### config.mk
export PLATFORM = asap7
export DESIGN_NAME = vga_vram_arbiter_flat
export DESIGN_NICKNAME = d
export VERILOG_FILES = /design/src/rtl/vga_vram_arbiter_if.sv /design/src/rtl/vga_vram_arbiter.sv /design/src/flat_wrapper.sv
export SDC_FILE = /design/constraint.sdc
export NUM_CORES = 1
export LEC_CHECK = 0
export BUFFER_PORTS_ARGS = -buffer_cell BUFx2_ASAP7_75t_R
export CORE_AREA = 2 2 10.2 10.4
export CORNER = BC
export DETAILED_ROUTE_END_ITERATION = 12
export DIE_AREA = 0 0 12.2 12.4
export PLACE_DENSITY = 0.86
export SYNTH_ARGS = -nofsm -noshare
export SYNTH_HDL_FRONTEND = slang
export SYNTH_SLANG_ARGS = --single-unit
### constraint.sdc
# times in ps, capacitances in fF
create_clock -name clk -period 150 [get_ports clk]
set_input_delay 15 -clock clk [delete_from_list [all_inputs] [get_ports clk]]
set_output_delay 15 -clock clk [all_outputs]
set_load 3 [all_outputs]
### src/rtl/vga_vram_arbiter_if.sv
// Shared framebuffer port bundle: scan-out fetch, CPU bus and RAM sides.
// The arbiter takes the slave view; the surrounding system drives the master view.
interface vga_vram_arbiter_if #(
  parameter int AW = 16,
  parameter int DW = 32
);
  logic            blank;

  logic            scan_req;
  logic [AW-1:0]   scan_addr;
  logic            scan_gnt;
  logic            scan_rvalid;
  logic [DW-1:0]   scan_rdata;

  logic            cpu_req;
  logic            cpu_we;
  logic [DW/8-1:0] cpu_be;
  logic [AW-1:0]   cpu_addr;
  logic [DW-1:0]   cpu_wdata;
  logic            cpu_gnt;
  logic            cpu_rvalid;
  logic [DW-1:0]   cpu_rdata;

  logic            mem_en;
  logic            mem_we;
  logic [DW/8-1:0] mem_be;
  logic [AW-1:0]   mem_addr;
  logic [DW-1:0]   mem_wdata;
  logic [DW-1:0]   mem_rdata;

  modport slave (
    input  blank,
    input  scan_req, scan_addr,
    output scan_gnt, scan_rvalid, scan_rdata,
    input  cpu_req, cpu_we, cpu_be, cpu_addr, cpu_wdata,
    output cpu_gnt, cpu_rvalid, cpu_rdata,
    output mem_en, mem_we, mem_be, mem_addr, mem_wdata,
    input  mem_rdata
  );

  modport master (
    output blank,
    output scan_req, scan_addr,
    input  scan_gnt, scan_rvalid, scan_rdata,
    output cpu_req, cpu_we, cpu_be, cpu_addr, cpu_wdata,
    input  cpu_gnt, cpu_rvalid, cpu_rdata,
    input  mem_en, mem_we, mem_be, mem_addr, mem_wdata,
    output mem_rdata
  );
endinterface

### src/rtl/vga_vram_arbiter.sv
// Single-port VRAM arbiter: scan-out wins during active video, a saturating
// starvation counter hands the CPU one slot after STARVE_MAX denials.
module vga_vram_arbiter #(
  parameter int AW         = 16,
  parameter int DW         = 32,
  parameter int STARVE_MAX = 8
) (
  input logic                clk,
  input logic                reset,
  vga_vram_arbiter_if.slave  bus
);
  localparam int            CW      = $clog2(STARVE_MAX + 1);
  localparam logic [CW-1:0] CNT_MAX = CW'(STARVE_MAX);

  typedef enum logic [1:0] {
    TAG_NONE = 2'd0,
    TAG_SCAN = 2'd1,
    TAG_CPU  = 2'd2
  } tag_t;

  tag_t            tag_q, tag_d;
  logic [CW-1:0]   starve_cnt;
  logic            cpu_win, cpu_gnt, scan_gnt;
  logic            mem_we;
  logic [DW/8-1:0] mem_be;
  logic [AW-1:0]   mem_addr;
  logic [DW-1:0]   mem_wdata;

  // Grants are gated by reset so nothing reaches the RAM while it is held.
  always_comb begin
    cpu_win  = bus.cpu_req & (~bus.scan_req | bus.blank | (starve_cnt == CNT_MAX));
    cpu_gnt  = ~reset & cpu_win;
    scan_gnt = ~reset & bus.scan_req & ~cpu_win;
  end

  always_comb begin
    mem_we    = 1'b0;
    mem_be    = {(DW/8){1'b1}};
    mem_addr  = bus.scan_addr;
    mem_wdata = '0;
    if (cpu_gnt) begin
      mem_we    = bus.cpu_we;
      mem_be    = bus.cpu_be;
      mem_addr  = bus.cpu_addr;
      mem_wdata = bus.cpu_wdata;
    end
  end

  always_comb begin
    tag_d = TAG_NONE;
    if (cpu_gnt)       tag_d = TAG_CPU;
    else if (scan_gnt) tag_d = TAG_SCAN;
  end

  always_ff @(posedge clk or posedge reset) begin
    if (reset) tag_q <= TAG_NONE;
    else       tag_q <= tag_d;
  end

  // Clear beats increment when the CPU is granted in a conflict cycle.
  always_ff @(posedge clk or posedge reset) begin
    if (reset)
      starve_cnt <= '0;
    else if (cpu_gnt)
      starve_cnt <= '0;
    else if (bus.cpu_req && !bus.blank && bus.scan_req && starve_cnt != CNT_MAX)
      starve_cnt <= starve_cnt + 1'b1;
  end

  assign bus.scan_gnt    = scan_gnt;
  assign bus.cpu_gnt     = cpu_gnt;
  assign bus.mem_en      = scan_gnt | cpu_gnt;
  assign bus.mem_we      = mem_we;
  assign bus.mem_be      = mem_be;
  assign bus.mem_addr    = mem_addr;
  assign bus.mem_wdata   = mem_wdata;
  assign bus.scan_rvalid = (tag_q == TAG_SCAN);
  assign bus.cpu_rvalid  = (tag_q == TAG_CPU);
  assign bus.scan_rdata  = bus.mem_rdata;
  assign bus.cpu_rdata   = bus.mem_rdata;
endmodule
### src/flat_wrapper.sv
// flat-port wrapper written by rule: the top's interface ports become plain ports
module vga_vram_arbiter_flat 
#(
  parameter int AW         = 16,
  parameter int DW         = 32,
  parameter int STARVE_MAX = 8
)
  (clk, reset, bus_blank, bus_scan_req, bus_scan_addr, bus_scan_gnt, bus_scan_rvalid, bus_scan_rdata, bus_cpu_req, bus_cpu_we, bus_cpu_be, bus_cpu_addr, bus_cpu_wdata, bus_cpu_gnt, bus_cpu_rvalid, bus_cpu_rdata, bus_mem_en, bus_mem_we, bus_mem_be, bus_mem_addr, bus_mem_wdata, bus_mem_rdata);
  vga_vram_arbiter_if #(.AW(AW), .DW(DW)) bus_i ();
  input logic clk;
  input logic reset;
  input wire logic [$bits(bus_i.blank)-1:0] bus_blank;
  input wire logic [$bits(bus_i.scan_req)-1:0] bus_scan_req;
  input wire logic [$bits(bus_i.scan_addr)-1:0] bus_scan_addr;
  output wire logic [$bits(bus_i.scan_gnt)-1:0] bus_scan_gnt;
  output wire logic [$bits(bus_i.scan_rvalid)-1:0] bus_scan_rvalid;
  output wire logic [$bits(bus_i.scan_rdata)-1:0] bus_scan_rdata;
  input wire logic [$bits(bus_i.cpu_req)-1:0] bus_cpu_req;
  input wire logic [$bits(bus_i.cpu_we)-1:0] bus_cpu_we;
  input wire logic [$bits(bus_i.cpu_be)-1:0] bus_cpu_be;
  input wire logic [$bits(bus_i.cpu_addr)-1:0] bus_cpu_addr;
  input wire logic [$bits(bus_i.cpu_wdata)-1:0] bus_cpu_wdata;
  output wire logic [$bits(bus_i.cpu_gnt)-1:0] bus_cpu_gnt;
  output wire logic [$bits(bus_i.cpu_rvalid)-1:0] bus_cpu_rvalid;
  output wire logic [$bits(bus_i.cpu_rdata)-1:0] bus_cpu_rdata;
  output wire logic [$bits(bus_i.mem_en)-1:0] bus_mem_en;
  output wire logic [$bits(bus_i.mem_we)-1:0] bus_mem_we;
  output wire logic [$bits(bus_i.mem_be)-1:0] bus_mem_be;
  output wire logic [$bits(bus_i.mem_addr)-1:0] bus_mem_addr;
  output wire logic [$bits(bus_i.mem_wdata)-1:0] bus_mem_wdata;
  input wire logic [$bits(bus_i.mem_rdata)-1:0] bus_mem_rdata;
  assign bus_i.blank = bus_blank;
  assign bus_i.scan_req = bus_scan_req;
  assign bus_i.scan_addr = bus_scan_addr;
  assign bus_scan_gnt = bus_i.scan_gnt;
  assign bus_scan_rvalid = bus_i.scan_rvalid;
  assign bus_scan_rdata = bus_i.scan_rdata;
  assign bus_i.cpu_req = bus_cpu_req;
  assign bus_i.cpu_we = bus_cpu_we;
  assign bus_i.cpu_be = bus_cpu_be;
  assign bus_i.cpu_addr = bus_cpu_addr;
  assign bus_i.cpu_wdata = bus_cpu_wdata;
  assign bus_cpu_gnt = bus_i.cpu_gnt;
  assign bus_cpu_rvalid = bus_i.cpu_rvalid;
  assign bus_cpu_rdata = bus_i.cpu_rdata;
  assign bus_mem_en = bus_i.mem_en;
  assign bus_mem_we = bus_i.mem_we;
  assign bus_mem_be = bus_i.mem_be;
  assign bus_mem_addr = bus_i.mem_addr;
  assign bus_mem_wdata = bus_i.mem_wdata;
  assign bus_i.mem_rdata = bus_mem_rdata;
  vga_vram_arbiter #(.AW(AW), .DW(DW), .STARVE_MAX(STARVE_MAX)) u_core (.clk(clk), .reset(reset), .bus(bus_i));
endmodule
==> results of run 1 <==
[flip-flops by register name, indices dropped and copies added, names as in the netlist]
register	cells
u_core.starve_cnt	4
u_core.tag_q	2
[power by group through the flow]
| stage | logic [mW] | clock network, mW | registers, mW |
|---|---|---|---|
| 2_1_floorplan | 0.309 | 0 | 0.0767 |
| 3_3_place_gp | 0.341 | 0 | 0.0724 |
| 3_5_place_dp | 0.344 | 0 | 0.0726 |
| 4_1_cts | 0.373 | 0.0483 | 0.0718 |
| 5_1_grt | 0.409 | 0.0516 | 0.0725 |
| 6_report | 0.394 | 0.0480 | 0.0717 |
[logic make-up after synthesis]
family,count (synthesis),synth area share
buffers and inverters,83,0.3527
and+or+nand+nor,51,0.2707
AOI/OAI and AO/OA,44,0.2537
DFF,6,0.1206
other,1,0.002320
[final cells by class]
class	instances	area [um^2]	area share
inverters	8	0.4082	0.01429
repair buffers	149	13.08	0.4577
tie cells	6	0.2624	0.009184
flip-flops and latches	6	2.274	0.07959
multi-input cells	95	10.59	0.3704
well taps	60	1.750	0.06122
clock buffers	3	0.2187	0.007653
[placed cells by master (no fill, tap or decap)]
cell,count
NAND2x1_ASAP7_75t_R,3
BUFx2_ASAP7_75t_R,112
OA211x2_ASAP7_75t_R,18
OA21x2_ASAP7_75t_R,1
AND4x2_ASAP7_75t_R,1
OR4x1_ASAP7_75t_R,1
AO21x2_ASAP7_75t_R,16
NOR2x2_ASAP7_75t_R,1
AO221x2_ASAP7_75t_R,1
AO21x1_ASAP7_75t_R,3
INVx1_ASAP7_75t_R,6
AOI21x1_ASAP7_75t_R,1
OAI22x1_ASAP7_75t_R,2
OR3x1_ASAP7_75t_R,2
OAI21x1_ASAP7_75t_R,2
NOR2x1_ASAP7_75t_R,2
AND2x4_ASAP7_75t_R,19
AND4x1_ASAP7_75t_R,1
INVx4_ASAP7_75t_R,1
TIEHIx1_ASAP7_75t_R,6
BUFx3_ASAP7_75t_R,12
OR2x2_ASAP7_75t_R,5
BUFx6f_ASAP7_75t_R,28
INVx2_ASAP7_75t_R,1
AND2x2_ASAP7_75t_R,16
DFFASRHQNx1_ASAP7_75t_R,6
[worst register-to-register path, stage by stage (launching register included)]
cell and delay (ps):
DFFASRHQNx1_ASAP7_75t_R 42, INVx1_ASAP7_75t_R 12, AND4x2_ASAP7_75t_R 30, BUFx6f_ASAP7_75t_R 20
OA211x2_ASAP7_75t_R 24, AO221x2_ASAP7_75t_R 16
[Yosys cell counts]
cell type	n
AND2x2_ASAP7_75t_R	26
AND2x4_ASAP7_75t_R	9
AND4x1_ASAP7_75t_R	1
AND4x2_ASAP7_75t_R	1
AO21x1_ASAP7_75t_R	11
AO21x2_ASAP7_75t_R	8
AO221x2_ASAP7_75t_R	1
AOI21x1_ASAP7_75t_R	1
BUFx12f_ASAP7_75t_R	2
BUFx2_ASAP7_75t_R	66
BUFx3_ASAP7_75t_R	2
BUFx6f_ASAP7_75t_R	5
DFFASRHQNx1_ASAP7_75t_R	6
INVx1_ASAP7_75t_R	6
INVx2_ASAP7_75t_R	1
INVx4_ASAP7_75t_R	1
NAND2x1_ASAP7_75t_R	3
NOR2x1_ASAP7_75t_R	2
NOR2x2_ASAP7_75t_R	1
OA211x2_ASAP7_75t_R	18
OA21x2_ASAP7_75t_R	1
OAI21x1_ASAP7_75t_R	2
OAI22x1_ASAP7_75t_R	2
OR2x2_ASAP7_75t_R	5
OR3x1_ASAP7_75t_R	2
OR4x1_ASAP7_75t_R	1
TIEHIx1_ASAP7_75t_R	1
[worst max path at each step]
stage                                                 from                to  slack [ps]  cells after the start
final                     u_core.starve_cnt[3]$_DFFE_PP0P_  bus_mem_addr[15]         -57                      6
after global routing      u_core.starve_cnt[3]$_DFFE_PP0P_  bus_mem_addr[15]         -60                      6
after CTS                 u_core.starve_cnt[3]$_DFFE_PP0P_  bus_mem_wdata[7]         -52                      7
after detailed placement  u_core.starve_cnt[3]$_DFFE_PP0P_  bus_mem_wdata[7]         -23                      7
after global placement    u_core.starve_cnt[3]$_DFFE_PP0P_  bus_mem_wdata[1]         -22                      7
after floorplan           u_core.starve_cnt[1]$_DFFE_PP0P_   bus_mem_addr[7]         -15                      5
[metal layers]
metal | vias to the layer above | track usage | share of wire
M7 | - | 0 | 0
M6 | 0 | 0.004023 | 0.0071
M5 | 19 | 0.03298 | 0.13
M4 | 130 | 0.05050 | 0.21
M3 | 178 | 0.08886 | 0.36
M2 | 843 | 0.08915 | 0.30
M1 | 703 | - | -
[metrics by stage]
step,setup slack (ps),power (mW)
after global placement,-21.55,0.4130
after global routing,-59.76,0.5334
after floorplan,-14.60,0.3853
after CTS,-52.35,0.4934
final,-56.79,0.5132
after detailed placement,-22.90,0.4163
[what timing repair did]
| action | 4_1_cts | 5_1_grt |
|---|---|---|
| resized for setup | 35 | 8 |
| setup buffers | 1 | 2 |
| setup endpoints to repair | 57 | 57 |
| pin swaps | 1 | 0 |
==> results.cfg, run 1 <==
[layout]
final_cell_area_um2 = 28.58
synthToLayoutAreaGrowth_pct = 51.58
utilization = 0.4356
final_net_count = 375
layout-drive-gt1-share = 0.8689
n_antenna_cell = 0
num-fill-cells = 329
post_layout_nonfiller_instances = 327

[yosys]
yosysWarningCount = 1
synthesis.instances = 185
postSynthAreaPerCell_um2 = 0.1019
synth_sequential_area_ratio = 0.1206
netlist.area_leader.share = 0.2552
netlist_area_um2 = 18.85
flip_flop_and_latch_count_after_synthesis = 6
synth.distinct_cells = 27
synth_area_leaders = BUFx2_ASAP7_75t_R 26%, AND2x2_ASAP7_75t_R 12%, DFFASRHQNx1_ASAP7_75t_R 12%, OA211x2_ASAP7_75t_R 11%, AND2x4_ASAP7_75t_R 7.0%
yosys.area.top_type = BUFx2_ASAP7_75t_R

[critical_path]
crit_slowest_cell = DFFASRHQNx1_ASAP7_75t_R
worst_ep_arrival_time_ps = 192
cp_cell_sequence = INVx1 > AND4x2 > OAI21x1 > BUFx6f > AO21x2 > BUFx2
worst_r2r_path_depth = 5
reg2reg_from = u_core.starve_cnt[3]$_DFFE_PP0P_
critPathMaxStageDelay_ps = 42
ff2ff_setup_slack_ps = -7
crit_required_ps = 135
timing.critical_path.max_delay_family = buffers and inverters
timing.rr.end = u_core.starve_cnt[3]$_DFFE_PP0P_
cp-end-kind = output pin
worst-path-buf-inv = 3
path_max_fanout = 20
critPathKind = flip-flop to output pin
cp-start-kind = flip-flop

[clocking]
h-tree-depth = 1
number_of_hold_buffers_added_after_cts = 0
clk_pin_slew_ps = 10
clk_root_buffer_cell = BUFx2_ASAP7_75t_R
cts_buffer_depth = 2
clock_sink_count = 6
tritoncts = built
worstSkewPairLatency_ps = 26
cts_buffers = 3

[route]
route.m4.wl_um = 144
antenna_viol_nets_final = 0
drt_pre_antenna_iters = 3
drt_iter0_drc = 32
avgViaCountPerCell = 5.728
wl_um = 701
remaining_drc_errors = 0
detailroute.wirelength.m3_um = 253
routedLengthm2_um = 208
detail_route.wl_per_cell_um = 2.144
vias = 1873

[floorplanning]
row_count = 30
die_area_um2 = 151.3
core_area_um2 = 65.61
floorplan.initialDensity = 0.2873
die_h_um = 12.40
ios = 228
die_x_um = 12.20

[global_routing]
global_route_wire_length_before_repair_mm = 1.019
grt_use_total = 0.05264
grt_pass1_vias = 1784
global_route.overflow_total = 0
maximum_number_of_pins_on_one_net_before_global_route_repair = 22

[sta]
drv_slew = 0
tightestPinTransition_ps = 31.47
totalNegativeSetupSlack_ps = -2865
fmax_mhz = 4836
hold-worst-slack_ps = 0.9513
rsz0062_at_grt = yes
postLayoutSetupSlackWorst_ps = -56.79
slew_headroom = 0.9016
final.setup_skew_ps = 1.134
hold_viol = 0
setup_viol = 57
finalCriticalPeriod_ps = 206.8
post-route-period-util = 1.379

[placement]
post-place-cells = 321
place.gp.congestion = 0.5520
post_dp_cell_area_um2 = 26.55
dp_hpwl_um = 625.4
port_buffers = 131

[power_and_ir_drop]
internal_power_mw = 0.3102
sw_frac_of_total = 0.3956
irDropWorstVdd_v = 0.002958
power.combinational.fraction = 0.767
p_per_area_nw_per_um2 = 17960
p_leak_nw = 20.57
power.switching_mw = 0.2030
sequentialPowerShare = 0.140
clock_power_share = 0.094

[outcome]
run_status = finished with violations
violations_in_the_final_reports = setup timing

[flow_run]
drv_cap = 0

[hold_path]
worstHoldPathType = primary input to asynchronous set/reset pin
No activity file was read; power rests on OpenSTA's default activity.
==> inputs of run 2 (changes only) <==
Settings changed: CORE_AREA 2 2 10.2 10.4 to 2 2 9.6 9.8, DIE_AREA 0 0 12.2 12.4 to 0 0 11.6 11.8, PLACE_DENSITY 0.86 to 0.94, SKIP_LAST_GASP set to 1.
Clock period 150 ps to 260 ps, I/O delays scaled along.
==> run 2 against run 1 <==
The flow now finishes without violations. Global-route usage increased by 0.80 points. Clock power decreased by 42%. Clock skew increased by 0.14 ps. Worst hold slack improved by 3.2 ps. Register-to-register slack improved by 93 ps. Flip-flop and latch count unchanged. Worst setup slack improved by 74 ps. Clock-buffer cell count unchanged. Largest power group unchanged. Highest routed layer unchanged.
==> results.cfg, run 2 (same netlist as run 1, synthesis figures left out) <==
[sta]
totalNegativeSetupSlack_ps = 0
hold_viol = 0
drv_slew = 0
final.setup_skew_ps = 1.275
slew_headroom = 0.8113
fmax_mhz = 4124
post-route-period-util = 0.9326
tightestPinTransition_ps = 60.38
rsz0062_at_grt = no
finalCriticalPeriod_ps = 242.5
setup_viol = 0

[critical_path]
cp-start-kind = flip-flop
crit_required_ps = 234
worst_r2r_path_depth = 4
path_max_fanout = 36
worst_ep_arrival_time_ps = 216
reg2reg_from = u_core.starve_cnt[1]$_DFFE_PP0P_
cp-end-kind = output pin
timing.rr.end = u_core.starve_cnt[3]$_DFFE_PP0P_
ff2ff_setup_slack_ps = 86
critPathKind = flip-flop to output pin

[outcome]
run_status = complete, no violations

[route]
drt_pre_antenna_iters = 2
remaining_drc_errors = 0
antenna_viol_nets_final = 0
vias = 1809
detail_route.wl_per_cell_um = 2.340
wl_um = 723
drt_iter0_drc = 31
routedLengthm2_um = 254
route.m4.wl_um = 142
avgViaCountPerCell = 5.854
detailroute.wirelength.m3_um = 237

[power_and_ir_drop]
irDropWorstVdd_v = 0.001903
p_leak_nw = 15.81
power.switching_mw = 0.1069
total_power_mw = 0.2431
sw_frac_of_total = 0.4398
p_per_area_nw_per_um2 = 9889
sequentialPowerShare = 0.187
internal_power_mw = 0.1362
power.combinational.fraction = 0.698
clock_power_share = 0.115

[clocking]
clk_root_buffer_cell = BUFx2_ASAP7_75t_R
count_of_instances_resized_after_the_clock_tree_is_built = 0
postCtsSetupRepairBufs = 0
clk_pin_slew_ps = 10
clock_sink_count = 6
cts_buffer_depth = 2
tritoncts = built
number_of_hold_buffers_added_after_cts = 0
cts_buffers = 3
h-tree-depth = 1
worstSkewPairLatency_ps = 27

[floorplanning]
floorplan.initialDensity = 0.3322
ios = 228
die_area_um2 = 136.9
die_h_um = 11.80
row_count = 28
core_area_um2 = 56.75
die_x_um = 11.60

[layout]
num-fill-cells = 309
final_net_count = 361
final_cell_mix = 134 x BUFx2_ASAP7_75t_R, 26 x AND2x2_ASAP7_75t_R, 18 x OA211x2_ASAP7_75t_R
mostFrequentLayoutCell = BUFx2_ASAP7_75t_R
synthToLayoutAreaGrowth_pct = 30.39
largest_register_ffs = 4
biggest_register = u_core.starve_cnt
final_cell_area_um2 = 24.58
regArea_um2 = 2.274
top_regs = u_core.starve_cnt: 4 flops, u_core.tag_q: 2 flops
layout-drive-gt1-share = 0.8300
multi_input_area_um2 = 9.885
n_antenna_cell = 0

[global_routing]
global_route_wire_length_before_repair_mm = 1.043
maximum_number_of_pins_on_one_net_before_global_route_repair = 37
global_route.overflow_total = 0
grt_pass1_vias = 1753
grt_use_total = 0.06063

[placement]
place.gp.congestion = 0.5419
port_buffers = 131
dp_hpwl_um = 654.8
post_dp_cell_area_um2 = 24.36

[flow_run]
drv_cap = 0

[hold_path]
worstHoldPathType = primary input to asynchronous set/reset pin
## run 2: worst max-delay path, stage by stage, from the launching register on
cell,delay [ps]
DFFASRHQNx1_ASAP7_75t_R,57
AND4x2_ASAP7_75t_R,34
OAI21x1_ASAP7_75t_R,19
INVx4_ASAP7_75t_R,29
AND2x2_ASAP7_75t_R,23
BUFx2_ASAP7_75t_R,17
## run 2: cell type report
class / instances / area share
tie: 6 / 0.01068
tap: 56 / 0.06643
sequential: 6 / 0.09253
multi-input combinational: 95 / 0.4021
timing repair buffer: 135 / 0.4027
inverter: 8 / 0.01661
clock buffer: 3 / 0.008897
## run 2: power by group through the flow
stage	Clock (mW)	Sequential, mW	Combinational (mW)
2_1_floorplan	0	0.0443	0.173
3_3_place_gp	0	0.0455	0.169
3_5_place_dp	0	0.0456	0.171
4_1_cts	0.0282	0.0454	0.171
5_1_grt	0.0299	0.0459	0.177
6_report	0.0280	0.0455	0.170
## run 2: how the worst max path moves through the flow
stage                                     start                end  slack [ps]
2_1_floorplan  u_core.starve_cnt[1]$_DFFE_PP0P_       bus_scan_gnt          83
3_3_place_gp                              reset  bus_mem_wdata[15]          43
3_5_place_dp                              reset  bus_mem_wdata[12]          41
4_1_cts        u_core.starve_cnt[1]$_DFFE_PP0P_  bus_mem_wdata[12]          20
5_1_grt        u_core.starve_cnt[3]$_DFFE_PP0P_  bus_mem_wdata[12]           9
6_report       u_core.starve_cnt[1]$_DFFE_PP0P_  bus_mem_wdata[15]          18
## run 2: per-layer routing
layer  up-vias  part of all wire  global-route usage
M1         675                 -                   -
M2         837              0.35              0.1144
M3         165              0.33             0.09159
M4         114              0.20             0.05315
M5          18              0.12             0.04408
M6           0            0.0041            0.004032
M7           -                 0                   0
## run 2: through the flow
stage               hold slack, ps  setup WS [ps]    util  instances
floorplan                    19.58          83.39       -        190
global placement             39.93          43.13  0.4293        306
detailed placement           40.03          40.86  0.4293        306
CTS                          3.797          20.06  0.4332        309
global route                 4.145          9.416  0.4332        309
finish                       4.124          17.52  0.4332        309
==> inputs of run 3 (changes only) <==
Settings changed: CORE_AREA 2 2 9.6 9.8 to 2 2 8.2 11.5, DIE_AREA 0 0 11.6 11.8 to 0 0 10.2 13.5.
==> run 3 against run 2 <==
Clock skew is 0.30 ps lower. Critical path depth is 1 higher. Sequential share of layout area is 0.13 points lower. First-iteration DRC count is 19% lower. Global-route usage is 0.16 points lower. Critical endpoint is now bus_mem_wdata[4]. Largest cell class unchanged.
==> results.cfg, run 3 (same netlist as run 1, synthesis figures left out) <==
[outcome]
run_status = complete, no violations

[layout]
biggest_register = u_core.starve_cnt
final_cell_area_um2 = 24.93
top_regs = u_core.starve_cnt: 4 flops, u_core.tag_q: 2 flops
layout-drive-gt1-share = 0.8300
synthToLayoutAreaGrowth_pct = 32.25
final_cell_mix = 134 x BUFx2_ASAP7_75t_R, 26 x AND2x2_ASAP7_75t_R, 18 x OA211x2_ASAP7_75t_R
largest_register_ffs = 4
mostFrequentLayoutCell = BUFx2_ASAP7_75t_R
n_antenna_cell = 0
num-fill-cells = 300
final_net_count = 361

[floorplanning]
die_x_um = 10.20
ios = 228
floorplan.initialDensity = 0.3365
die_h_um = 13.50
die_area_um2 = 137.7
core_area_um2 = 56.02
row_count = 34

[clocking]
h-tree-depth = 1
postCtsSetupRepairBufs = 0
cts_buffers = 3
clk_root_buffer_cell = BUFx2_ASAP7_75t_R
tritoncts = built
count_of_instances_resized_after_the_clock_tree_is_built = 0
clk_pin_slew_ps = 10
number_of_hold_buffers_added_after_cts = 0
clock_sink_count = 6
worstSkewPairLatency_ps = 27
cts_buffer_depth = 2

[critical_path]
cp-start-kind = flip-flop
path_max_fanout = 36
critPathKind = flip-flop to output pin
crit_required_ps = 234
worst_ep_arrival_time_ps = 207
cp-end-kind = output pin

[sta]
fmax_mhz = 4292
rsz0062_at_grt = no
totalNegativeSetupSlack_ps = 0
slew_headroom = 0.8207
finalCriticalPeriod_ps = 233.0
final.setup_skew_ps = 0.9724
post-route-period-util = 0.8961
setup_viol = 0
drv_slew = 0
tightestPinTransition_ps = 57.38
hold_viol = 0

[power_and_ir_drop]
sequentialPowerShare = 0.186
irDropWorstVdd_v = 0.001630
internal_power_mw = 0.1361
p_leak_nw = 15.81
p_per_area_nw_per_um2 = 9812
clock_power_share = 0.118
power.switching_mw = 0.1085
sw_frac_of_total = 0.4436
power.combinational.fraction = 0.696

[route]
route.m4.wl_um = 133
drt_pre_antenna_iters = 4
remaining_drc_errors = 0
vias = 1791
routedLengthm2_um = 202
wl_um = 710
drt_iter0_drc = 25
detailroute.wirelength.m3_um = 263
detail_route.wl_per_cell_um = 2.212
top_signal_layer_used = M6
antenna_viol_nets_final = 0
avgViaCountPerCell = 5.579

[global_routing]
global_route.overflow_total = 0
global_route_wire_length_before_repair_mm = 1.007
maximum_number_of_pins_on_one_net_before_global_route_repair = 37
grt_pass1_vias = 1874
grt_use_total = 0.05904

[flow_run]
drv_cap = 0

[placement]
dp_hpwl_um = 641.4
port_buffers = 131
post_dp_cell_area_um2 = 24.71
place.gp.congestion = 0.6000

[hold_path]
worstHoldPathType = primary input to asynchronous set/reset pin
==> run 3: worst paths after layout <==
kind,from,end,slack (ps),cells past startpoint
worst max-delay path,u_core.starve_cnt[3]$_DFFE_PP0P_,bus_mem_wdata[4],27,6
worst min-delay path,reset,u_core.starve_cnt[1]$_DFFE_PP0P_,4,2
worst max register to register,u_core.starve_cnt[3]$_DFFE_PP0P_,u_core.starve_cnt[3]$_DFFE_PP0P_,84,5
worst min register to register,u_core.starve_cnt[1]$_DFFE_PP0P_,u_core.starve_cnt[1]$_DFFE_PP0P_,48,1
max in group asynchronous,reset,u_core.tag_q[1]$_DFF_PP0_,243,2
min in group clk,bus_cpu_req,u_core.starve_cnt[0]$_DFFE_PP0P_,19,3
==> run 3: stage by stage <==
stage	setup WS, ps	std cells	util	hold WS, ps	power [mW]
final	27.02	321	0.4451	3.769	0.2446
after detailed placement	51.26	318	0.4412	39.82	0.2176
after CTS	29.88	321	0.4451	3.389	0.2460
after floorplan	83.39	190	-	19.58	0.2175
after global routing	22.45	321	0.4451	4.292	0.2547
after global placement	52.80	318	0.4412	39.63	0.2153
==> run 3: worst max-delay path, stage by stage (launching register included) <==
cell and delay, ps:
DFFASRHQNx1_ASAP7_75t_R 45, INVx1_ASAP7_75t_R 17, AND4x2_ASAP7_75t_R 30, OAI21x1_ASAP7_75t_R 13
INVx4_ASAP7_75t_R 26, AND2x2_ASAP7_75t_R 23, BUFx2_ASAP7_75t_R 17
==> run 3: final cells by class <==
type,instances,area [um^2],area share
Timing Repair Buffer,135,9.900,0.3971
Multi-Input combinational cell,95,9.885,0.3965
Sequential cell,6,2.274,0.09123
Tap cell,68,1.983,0.07953
Inverter,8,0.4082,0.01637
Tie cell,6,0.2624,0.01053
Clock buffer,3,0.2187,0.008772
==> run 3: power by group through the flow <==
stage	registers [mW]	logic [mW]	clock network [mW]
2_1_floorplan	0.0443	0.173	0
3_3_place_gp	0.0453	0.170	0
3_5_place_dp	0.0457	0.172	0
4_1_cts	0.0452	0.172	0.0287
5_1_grt	0.0460	0.179	0.0302
6_report	0.0455	0.170	0.0288
==> run 3: per-layer routing <==
layer  vias up  global-route usage
M1         675                   -
M2         795             0.09259
M3         163              0.1035
M4         143             0.04400
M5          15             0.05464
M6           0            0.002769
M7           -                   0
